$ cat src/rtl/wfull_if.sv
// rtl/wfull_if.sv - write-side pointer/full-flag bundle for the async FIFO write domain
interface wfull_if #(
  parameter int AW = 4
);
  logic          winc;
  logic [AW:0]   wq2_rptr;
  logic [AW-1:0] waddr;
  logic [AW:0]   wptr;
  logic          wfull;
  logic          wovf;
  logic          walmost_full;

  // Producer / read-domain side: drives requests and the read pointer, observes status
  modport master (
    output winc,
    output wq2_rptr,
    input  waddr,
    input  wptr,
    input  wfull,
    input  wovf,
    input  walmost_full
  );

  // Pointer generator side
  modport slave (
    input  winc,
    input  wq2_rptr,
    output waddr,
    output wptr,
    output wfull,
    output wovf,
    output walmost_full
  );
endinterface

$ cat src/rtl/wfull.sv
// rtl/wfull.sv - async FIFO write pointer, full/overflow flags; optional almost-full under WFULL_ALMOST_FULL_EN
module wfull #(
  parameter int DEPTH           = 16,
  parameter int FIFO_ADDR_WIDTH = $clog2(DEPTH),
  parameter int AFULL_MARGIN    = 2
) (
  input  logic          wclk,
  input  logic          reset,
  wfull_if.slave        bus
);
  localparam int AW = FIFO_ADDR_WIDTH;
  localparam logic [AW:0] ONE = {{AW{1'b0}}, 1'b1};

  // Parameter sanity: power-of-two depth of at least 4, margin inside 1..DEPTH-1
  if (DEPTH < 4 || (DEPTH & (DEPTH - 1)) != 0 || (1 << AW) != DEPTH) begin : g_bad_depth
    $error("wfull: DEPTH must be a power of two >= 4 matching FIFO_ADDR_WIDTH");
  end
  if (AFULL_MARGIN < 1 || AFULL_MARGIN > DEPTH - 1) begin : g_bad_margin
    $error("wfull: AFULL_MARGIN must lie in 1..DEPTH-1");
  end

  logic [AW:0] r_wbin;
  logic [AW:0] r_s0;
  logic [AW:0] r_s1;
  logic        r_ovf;

  logic [AW:0] w_wptr;
  logic [AW:0] w_full_ref;
  logic        w_wfull;
  logic        w_accept;
  logic        w_reject;
  logic        w_afull;

  // Gray pointer straight off the binary register: only one bit moves per increment
  assign w_wptr = (r_wbin >> 1) ^ r_wbin;

  // Full when the write pointer is exactly one lap ahead of the synchronised read pointer
  assign w_full_ref = {~r_s1[AW:AW-1], r_s1[AW-2:0]};
  assign w_wfull    = (w_wptr == w_full_ref);

  assign w_accept = bus.winc && !w_wfull;
  assign w_reject = bus.winc &&  w_wfull;

  // Write-domain state: pointer advance, two-flop read-pointer synchroniser, sticky overflow
  always_ff @(negedge wclk) begin
    if (!reset) begin
      r_wbin <= '0;
      r_s0   <= '0;
      r_s1   <= '0;
      r_ovf  <= 1'b0;
    end else begin
      r_s0 <= bus.wq2_rptr;
      r_s1 <= r_s0;
      if (w_accept) begin
        r_wbin <= r_wbin + ONE;
      end
      if (w_reject) begin
        r_ovf <= 1'b1;
      end
    end
  end

`ifdef WFULL_ALMOST_FULL_EN
  localparam logic [AW:0] AFULL_THRESH = (AW + 1)'(DEPTH - AFULL_MARGIN);

  logic [AW:0] w_rbin;
  logic [AW:0] w_level;

  // Gray-to-binary of the synchronised read pointer (prefix XOR from the MSB down)
  always_comb begin
    w_rbin     = '0;
    w_rbin[AW] = r_s1[AW];
    for (int i = AW - 1; i >= 0; i--) begin
      w_rbin[i] = w_rbin[i + 1] ^ r_s1[i];
    end
  end

  // Occupancy as seen from the write side; stale rs only ever overstates it
  assign w_level = r_wbin - w_rbin;
  assign w_afull = (w_level >= AFULL_THRESH) || w_wfull;
`else
  assign w_afull = 1'b0;
`endif

  assign bus.waddr        = r_wbin[AW-1:0];
  assign bus.wptr         = w_wptr;
  assign bus.wfull        = w_wfull;
  assign bus.wovf         = r_ovf;
  assign bus.walmost_full = w_afull;
endmodule

$ cat src/flat_wrapper.sv
// flat-port wrapper written by rule: the top's interface ports become plain ports
module wfull_flat 
#(
  parameter int DEPTH           = 16,
  parameter int FIFO_ADDR_WIDTH = $clog2(DEPTH),
  parameter int AFULL_MARGIN    = 2
)
  (wclk, reset, bus_winc, bus_wq2_rptr, bus_waddr, bus_wptr, bus_wfull, bus_wovf, bus_walmost_full);
  wfull_if #(.AW((4))) bus_i ();
  input  logic wclk;
  input  logic reset;
  input wire logic [$bits(bus_i.winc)-1:0] bus_winc;
  input wire logic [$bits(bus_i.wq2_rptr)-1:0] bus_wq2_rptr;
  output wire logic [$bits(bus_i.waddr)-1:0] bus_waddr;
  output wire logic [$bits(bus_i.wptr)-1:0] bus_wptr;
  output wire logic [$bits(bus_i.wfull)-1:0] bus_wfull;
  output wire logic [$bits(bus_i.wovf)-1:0] bus_wovf;
  output wire logic [$bits(bus_i.walmost_full)-1:0] bus_walmost_full;
  assign bus_i.winc = bus_winc;
  assign bus_i.wq2_rptr = bus_wq2_rptr;
  assign bus_waddr = bus_i.waddr;
  assign bus_wptr = bus_i.wptr;
  assign bus_wfull = bus_i.wfull;
  assign bus_wovf = bus_i.wovf;
  assign bus_walmost_full = bus_i.walmost_full;
  wfull #(.DEPTH(DEPTH), .FIFO_ADDR_WIDTH(FIFO_ADDR_WIDTH), .AFULL_MARGIN(AFULL_MARGIN)) u_core (.wclk(wclk), .reset(reset), .bus(bus_i));
endmodule
$ cat config.mk
export PLATFORM = asap7
export DESIGN_NAME = wfull_flat
export DESIGN_NICKNAME = d
export VERILOG_FILES = /design/src/rtl/wfull_if.sv /design/src/rtl/wfull.sv /design/src/flat_wrapper.sv
export SDC_FILE = /design/constraint.sdc
export NUM_CORES = 1
export LEC_CHECK = 0
export BUFFER_PORTS_ARGS = -buffer_cell BUFx2_ASAP7_75t_R
export CORE_MARGIN = 1.2
export CORE_UTILIZATION = 30
export CORNER = TC
export CTS_BUF_LIST = BUFx16f_ASAP7_75t_R
export DETAILED_ROUTE_END_ITERATION = 12
export GPL_ROUTABILITY_DRIVEN = 0
export HOLD_SLACK_MARGIN = 10.0
export SYNTH_ARGS = -nofsm -noshare
export SYNTH_HDL_FRONTEND = slang
export SYNTH_SLANG_ARGS = --single-unit
$ cat constraint.sdc
# times in ps, capacitances in fF
create_clock -name wclk -period 350 [get_ports wclk]
set_input_delay 52.5 -clock wclk [delete_from_list [all_inputs] [get_ports wclk]]
set_output_delay 52.5 -clock wclk [all_outputs]
set_load 1 [all_outputs]
==> results of run 1 <==
[worst reg2reg max path: stages (launching register included)]
cell and delay (ps):
DFFLQNx1 66, XOR2x2 44, XOR2x1 21, OA211x2 30
OAI21x1 20, BUFx3 24, BUFx3 24, AND4x2 22
AO21x1 21
[power breakdown]
part,switching [mW],internal (mW)
Clock,0.0227,0.0600
Sequential,0.00138,0.0560
Combinational,0.00702,0.0117
Total,0.0311,0.128
[final timing paths]
path | cells past startpoint | startpoint | to
max | 6 | u_core.r_wbin[1] | bus_wfull
min reg2reg | 1 | u_core.r_s0[3] | u_core.r_s1[3]
max reg2reg | 8 | u_core.r_wbin[1] | u_core.r_wbin[4]
min | 1 | u_core.r_s0[3] | u_core.r_s1[3]
[stage by stage]
stage / setup TNS [ps] / power [mW] / hold slack, ps / utilization, % / area [µm²]
2_1_floorplan: -87.6 / 0.0677 / 51.8 / - / 10.1
3_3_place_gp: -141 / 0.0725 / 51.6 / 43.2 / 13.3
3_5_place_dp: -147 / 0.0727 / 52.3 / 43.2 / 13.3
4_1_cts: -512 / 0.157 / 51.8 / 49.4 / 15.3
5_1_grt: -576 / 0.163 / 54.1 / 51.2 / 15.8
6_report: -531 / 0.159 / 51.6 / 51.2 / 15.8
[registers in the layout, indices dropped and copies added, names as in the netlist]
register and cells:
u_core.bus.wovf 1, u_core.r_s1 5, u_core.r_s0 5, u_core.r_wbin 5
[kinds of logic (layout without fill, tap and decap cells)]
group | after synthesis | in the layout
and+or+nand+nor | 27 | 27
buffers and inverters | 12 | 52
xor gates and xnor gates | 7 | 7
DFF | 16 | 16
other | 1 | 1
AOI/OAI and AO/OA | 11 | 11
[area by class of cell]
class / count / area (µm²)
multi-input combinational: 45 / 4.77
timing repair buffer: 38 / 3.57
inverter: 10 / 0.598
tap: 40 / 1.17
sequential: 16 / 4.67
clock inverter: 1 / 0.0583
fill: 133 / 15.1
tie: 1 / 0.0437
clock buffer: 3 / 0.962
[repair_timing]
action / in CTS / in global routing
gates resized for setup: 21 / 4
endpoints found under the hold margin: 0 / 0
setup buffers: 5 / 6
pin swaps: 4 / 2
endpoints found under the setup margin: 11 / 11
[per-layer routing]
| layer | vias to the layer above | routed length (µm) | global-route usage (%) |
|---|---|---|---|
| M5 | 0 | 8 | 1.89 |
| M7 | - | 0 | 0 |
| M1 | 311 | - | - |
| M4 | 9 | 14 | 1.58 |
| M6 | 0 | 0 | 0 |
| M3 | 32 | 82 | 6.67 |
| M2 | 359 | 71 | 6.58 |
[layout by cell type (no fill, tap or decap), drive strengths merged, types with 2 or more instances in the layout]
| cell type | count |
|---|---|
| DFFLQN | 16 |
| AND2 | 7 |
| NOR2 | 8 |
| OA211 | 2 |
| NAND2 | 3 |
| BUF | 41 |
| XOR2 | 6 |
| INV | 11 |
| AND4 | 2 |
| AO21 | 5 |
| AND3 | 5 |
==> flow_summary.ini, run 1 <==
[outcome]
status = complete, but fails checks
violations = setup timing

[synth]
synth_compound_area_share_pct = 11.7
synthCells = 74
synth_common_cells = DFFLQNx1, INVx1, NOR2x1
synth_fa_ha_area_share_pct = 0
synth_comb_area_leader = simple AND/OR/NAND/NOR gates
ys_warn_count = 1
synth.most_common_cell = DFFLQNx1
synth_top_area_cell = DFFLQNx1
synth-simple-area-share_pct = 24.0
synth_flop_cell = DFFLQNx1
synth-async-reset-ratio_pct = 0
synth_area_leaders = DFFLQNx1, NOR2x1, XOR2x2
synth_xor_area_share_pct = 11.4
syn_area_per_cell_um2 = 0.137
ys_ff_latch = 16
synth_largest_type_area_fraction_pct = 46.0
syn-num-nets = 82
yosysSeqAreaShare_pct = 46.0
synth_cell_types = 24
synth_area_um2 = 10.1

[power_and_ir_drop]
p_leak_nw = 17.7
powerDensity_nw_per_um2 = 10000
ir_worst_vdd_mv = 5.05

[clocking]
cts-hold-fix-buffers = 0
clock_latency_ps = 39
cts_inserted_buffers = 3
cts_max_level = 1
clock-root-buffer = BUFx16f
cts_tree = built
clockBufferDepth = 2
clk_pin_slew_worst_paths_ps = 9
clock_sinks = 16

[critical_path]
crit_family = flip-flops
rrSetupSlack_ps = 67
critPathBufInv = 2
crit_chain = XOR2x2 -> XOR2x1 -> OA211x2 -> OAI21x1 -> INVx5 -> BUFx6f
slowest_stage = DFFLQNx1
worstSetupPathType = reg2out
worstPathArrival_ps = 423
startpoint_type = flop
required_ps = 298
critPathCaptureType = output port
path_max_fanout = 3
slowest_delay_ps = 66

[finish]
final_cells = 154
antenna_cells = 0
layout.nets = 123
drive_gt1_share_pct = 57.0
syn_to_final_growth_pct = 56.3

[timing]
setup_viol = 11
setup_slack_ps = -125
slew_violations = 0
rsz0062_at_grt = yes
finClkSkew_ps = 1.47
maxSlewHeadroom_pct = 86.3
tightest_slew_ps = 43.9
hold_viol = 0

[floorplanning]
row_count = 20
io-pin-count = 20
coreArea_um2 = 30.9
die_y_um = 8.21
die-area_um2 = 67.4
die_w_um = 8.21
start_util_pct = 32.8

[drt]
route.detailed.drc = 0
wirelength_um = 176
via_count = 711
viasPerCell = 4.62
drt-initial-drc-count = 12
drtPass1Iterations = 2
wire_per_inst_um = 1.14
ant_nets = 0

[placed_design]
io_buffers = 18
pre_cts_slack_ps = -86.9
placedCellCount = 140
dpl.hpwl_um = 138

[global_routing]
grt_max_degree = 12
grt_pass1_wl_um = 290
grt_pass1_vias = 745
grtUsageTotal_pct = 3.40
grt_overflow = 0

[min_path]
worstHoldPathType = reg2reg

[job]
drv_cap = 0
Note: power is estimated with default switching activity, not from simulation.
==> run 2, diff against run 1 <==
--- a/config.mk
+++ b/config.mk
@@ -13,6 +13,7 @@
 export DETAILED_ROUTE_END_ITERATION = 12
 export GPL_ROUTABILITY_DRIVEN = 0
 export HOLD_SLACK_MARGIN = 10.0
+export SKIP_CTS_REPAIR_TIMING = 1
 export SYNTH_ARGS = -nofsm -noshare
 export SYNTH_HDL_FRONTEND = slang
 export SYNTH_SLANG_ARGS = --single-unit
==> run 2 against run 1 <==
  * The flow still finishes with violations (setup timing)
  * Total power is 0.92% lower
  * Global-route usage is 0.18 points lower
  * Combinational power decreased by 7%
  * Critical endpoint unchanged
  * Largest cell class unchanged
  * Sequential power barely moved
  * Wire length fell by 6.3%
  * Die area did not move
  * Clock-buffer cell count stayed put
  * Worst hold slack is essentially flat
  * Largest power group unchanged
  * Utilization is 1.6 points lower
  * Non-clock buffer count shrank 4
  * Via count down 5.1%
==> flow_summary.ini, run 2 (same netlist as run 1, synthesis figures left out) <==
[outcome]
status = complete, but fails checks
violations = setup timing

[clocking]
clk_pin_slew_worst_paths_ps = 9
cts_inserted_buffers = 3
clockBufferDepth = 2
cts_max_level = 1
cts_tree = built
clock_latency_ps = 39
clock-root-buffer = BUFx16f
clock_sinks = 16

[global_routing]
grtUsageTotal_pct = 3.21
grt_pass1_wl_um = 275
grt_pass1_vias = 711
grt_max_degree = 12
grt_overflow = 0

[finish]
final_cells = 150
syn_to_final_growth_pct = 51.4
drive_gt1_share_pct = 55.5
antenna_cells = 0
top_regs = u_core.r_s0 (5), u_core.r_s1 (5), u_core.r_wbin (5)
layout_commonest_cell = BUFx3
layout.nets = 119
final_cell_mix = BUFx3, DFFLQNx1, NOR2x1, BUFx2, AND2x2
nFillCells = 145

[critical_path]
startpoint_type = flop
slowest_delay_ps = 66
crit_chain = XOR2x2 -> XOR2x1 -> OA211x2 -> OAI21x1 -> INVx5 -> BUFx6f
regToRegStartpoint = u_core.r_wbin[1]
worstSetupPathType = reg2out
critPathCaptureType = output port
reg2reg_depth = 8
required_ps = 298
slowest_stage = DFFLQNx1
reg2reg_to = u_core.r_wbin[4]
worstPathArrival_ps = 423
rrSetupSlack_ps = 68
path_max_fanout = 3

[timing]
hold_viol = 0
setup_slack_ps = -126
tightest_slew_ps = 43.9
setup_viol = 11
rsz0062_at_grt = yes
whs_ps = 51.6
slew_violations = 0
finClkSkew_ps = 1.45
maxSlewHeadroom_pct = 86.3

[drt]
via_count = 675
route.detailed.drc = 0
viasPerCell = 4.50
wire_per_inst_um = 1.10
drtPass1Iterations = 2
drt-initial-drc-count = 16
wirelength_um = 165
ant_nets = 0

[power_and_ir_drop]
p_leak_nw = 16.5
ir_worst_vdd_mv = 5.00
powerDensity_nw_per_um2 = 10300

[floorplanning]
coreArea_um2 = 30.9
die-area_um2 = 67.4
row_count = 20
die_y_um = 8.21
die_w_um = 8.21
io-pin-count = 20
start_util_pct = 32.8

[min_path]
hold_path_end = u_core.r_s1[3]
hp-start = u_core.r_s0[3]
worstHoldPathType = reg2reg
min_path_cells = 1

[placed_design]
dpl.hpwl_um = 138
io_buffers = 18
pre_cts_slack_ps = -86.9
placedCellCount = 140

[job]
drv_cap = 0
-- run 2: changes by cell type in the layout (fill, tap and decap cells not counted), sizes merged --
cell | before | now
BUF | 41 | 37
-- run 2: cell type report --
| class | instances | area (µm²) | area share, % |
|---|---|---|---|
| Tie cell | 1 | 0.0437 | 0.285 |
| Clock inverter | 1 | 0.0583 | 0.380 |
| Clock buffer | 3 | 0.962 | 6.27 |
| Tap cell | 40 | 1.17 | 7.60 |
| Sequential cell | 16 | 4.67 | 30.4 |
| Timing Repair Buffer | 34 | 3.09 | 20.2 |
| Multi-Input combinational cell | 45 | 4.77 | 31.1 |
| Inverter | 10 | 0.583 | 3.80 |
-- run 2: worst max-delay path by stage --
stage / slack, ps / cells after the start / to / start
4_1_cts: -129 / 6 / bus_wfull / u_core.r_wbin[1]
3_3_place_gp: -84 / 6 / bus_wfull / u_core.r_wbin[1]
5_1_grt: -131 / 6 / bus_wfull / u_core.r_wbin[1]
6_report: -126 / 6 / bus_wfull / u_core.r_wbin[1]
2_1_floorplan: -88 / 5 / bus_wfull / u_core.r_wbin[2]
3_5_place_dp: -87 / 6 / bus_wfull / u_core.r_wbin[1]
-- run 2: report_power, final --
group | internal (mW) | switching [mW]
registers | 0.0560 | 0.00137
logic | 0.0107 | 0.00664
clock network | 0.0600 | 0.0227
-- run 2: metrics by stage --
step | power [mW] | setup TNS (ps) | instance area, µm² | utilization [%]
floorplan | 0.0677 | -87.6 | 10.1 | -
global placement | 0.0725 | -141 | 13.3 | 43.2
detailed placement | 0.0727 | -147 | 13.3 | 43.2
CTS | 0.155 | -561 | 14.4 | 46.5
global route | 0.161 | -571 | 15.3 | 49.6
finish | 0.157 | -523 | 15.3 | 49.6
-- run 2: worst max-delay path, delay by kind of cell, from the launching register on --
family / cells / cell delay [ps]
xor+xnor: 2 / 60
buf+inv: 2 / 28
compound gates: 2 / 55
flops: 1 / 66
-- run 2: routing by layer --
layer	part of all wire, %	global-route usage (%)	up-vias	wire [µm]
M6	0	0	0	0
M5	4.8	1.89	0	8
M7	0	0	-	0
M3	45	6.06	24	74
M4	7.3	1.58	9	12
M2	42	6.36	340	70
M1	-	-	302	-
==> run 3, diff against run 2 <==
--- a/config.mk
+++ b/config.mk
@@ -5,12 +5,12 @@
 export SDC_FILE = /design/constraint.sdc
 export NUM_CORES = 1
 export LEC_CHECK = 0
-export BUFFER_PORTS_ARGS = -buffer_cell BUFx2_ASAP7_75t_R
 export CORE_MARGIN = 1.2
 export CORE_UTILIZATION = 30
 export CORNER = TC
 export CTS_BUF_LIST = BUFx16f_ASAP7_75t_R
 export DETAILED_ROUTE_END_ITERATION = 12
+export DONT_BUFFER_PORTS = 1
 export GPL_ROUTABILITY_DRIVEN = 0
 export HOLD_SLACK_MARGIN = 10.0
 export SKIP_CTS_REPAIR_TIMING = 1
==> run 3 against run 2 <==
  * The run still ends with setup timing unresolved
  * Total power decreased by 3.4%
  * Critical path depth fell by 1
  * Register-to-register slack better by 16 ps
==> flow_summary.ini, run 3 (same netlist as run 1, synthesis figures left out) <==
[outcome]
status = complete, but fails checks
violations = setup timing

[drt]
m2Wirelength_um = 61
highest_layer = M5
wl_m3_um = 73
drtPass1Iterations = 1
wirelength_um = 161
viasPerCell = 4.94
route.detailed.drc = 0
via_count = 652
m4WireLength_um = 16
wire_per_inst_um = 1.22
ant_nets = 0
drt-initial-drc-count = 0

[clocking]
clk_pin_slew_worst_paths_ps = 9
cts_inserted_buffers = 3
clockBufferDepth = 2
cts_max_level = 1
clock-root-buffer = BUFx16f
clock_latency_ps = 38
clock_sinks = 16
cts_tree = built

[global_routing]
grt_max_degree = 12
grtUsageTotal_pct = 3.19
grt_overflow = 0
grt_pass1_wl_um = 273
grt_pass1_vias = 633

[critical_path]
reg2reg_depth = 7
path_max_fanout = 3
worstPathArrival_ps = 405
required_ps = 298
worstSetupPathType = reg2out
critPathCaptureType = output port
startpoint_type = flop

[finish]
top_regs = u_core.r_s0 (5), u_core.r_s1 (5), u_core.r_wbin (5)
syn_to_final_growth_pct = 36.1
antenna_cells = 0
drive_gt1_share_pct = 46.7
layout.nets = 101
final_cell_mix = DFFLQNx1, BUFx3, NOR2x1
layout_commonest_cell = DFFLQNx1
utilization_pct = 44.6

[timing]
tightest_slew_ps = 68.7
setup_viol = 10
hold_viol = 0
rsz0062_at_grt = yes
maxSlewHeadroom_pct = 78.5
finClkSkew_ps = 1.16
slew_violations = 0
whs_ps = 51.8
setup_slack_ps = -107

[power_and_ir_drop]
ir_worst_vdd_mv = 5.28
powerDensity_nw_per_um2 = 11000
p_leak_nw = 14.0

[floorplanning]
die_y_um = 8.21
coreArea_um2 = 30.9
die-area_um2 = 67.4
die_w_um = 8.21
row_count = 20
io-pin-count = 20
start_util_pct = 32.8

[min_path]
worstHoldPathType = reg2reg
min_path_cells = 1

[placed_design]
io_buffers = 0
dpl.hpwl_um = 134

[job]
drv_cap = 0
-- run 3: cell count changes in the layout (fill, tap and decap cells not counted) --
| cell | previous run | this run |
|---|---|---|
| BUFx2 | 8 | 0 |
| INVx3 | 1 | 3 |
| BUFx3 | 22 | 14 |
| INVx2 | 5 | 3 |
| BUFx6f | 4 | 2 |
-- run 3: cell type report --
type / instances / area [µm²]
timing repair buffer: 16 / 1.52
multi-input combinational: 45 / 4.77
clock buffer: 3 / 0.962
fill: 141 / 17.1
inverter: 10 / 0.612
sequential: 16 / 4.67
tie: 1 / 0.0437
tap: 40 / 1.17
clock inverter: 1 / 0.0583
-- run 3: critical path, stage by stage (launching register included) --
cell and delay [ps]:
DFFLQNx1 66, XOR2x2 36, XOR2x1 24, OA211x2 39, OAI21x1 16, INVx5 10
-- run 3: final timing paths --
kind | from | slack, ps | end
setup / recovery | u_core.r_wbin[1] | -107 | bus_wfull
hold / removal | u_core.r_s0[3] | 52 | u_core.r_s1[3]
setup reg to reg | u_core.r_wbin[1] | 84 | u_core.r_wbin[4]
hold reg to reg | u_core.r_s0[3] | 52 | u_core.r_s1[3]
-- run 3: report_power, final --
| group | internal, mW | switching [mW] | total, mW | leakage (nW) |
|---|---|---|---|---|
| clock | 0.0600 | 0.0218 | 0.0818 | 1.59 |
| combinational | 0.00760 | 0.00522 | 0.0128 | 8.87 |
| sequential | 0.0560 | 0.00139 | 0.0574 | 3.59 |
| total | 0.124 | 0.0284 | 0.152 | 14.0 |
-- run 3: stage by stage --
step / setup TNS (ps) / instances / total power, mW / setup slack, ps / instance area, µm²
finish: -412 / 132 / 0.152 / -107 / 13.8
global route: -454 / 132 / 0.155 / -112 / 13.8
CTS: -442 / 129 / 0.152 / -109 / 13.3
detailed placement: -91.0 / 125 / 0.0702 / -67.0 / 12.3
global placement: -83.7 / 125 / 0.0701 / -65.3 / 12.3
floorplan: -87.6 / 74 / 0.0677 / -87.6 / 10.1
-- run 3: routing by layer --
metal  up-vias  GRT usage (%)
M3          32           6.10
M1         266              -
M5           0           1.45
M2         343           6.26
M6           0              0
M7           -              0
M4          11           1.95
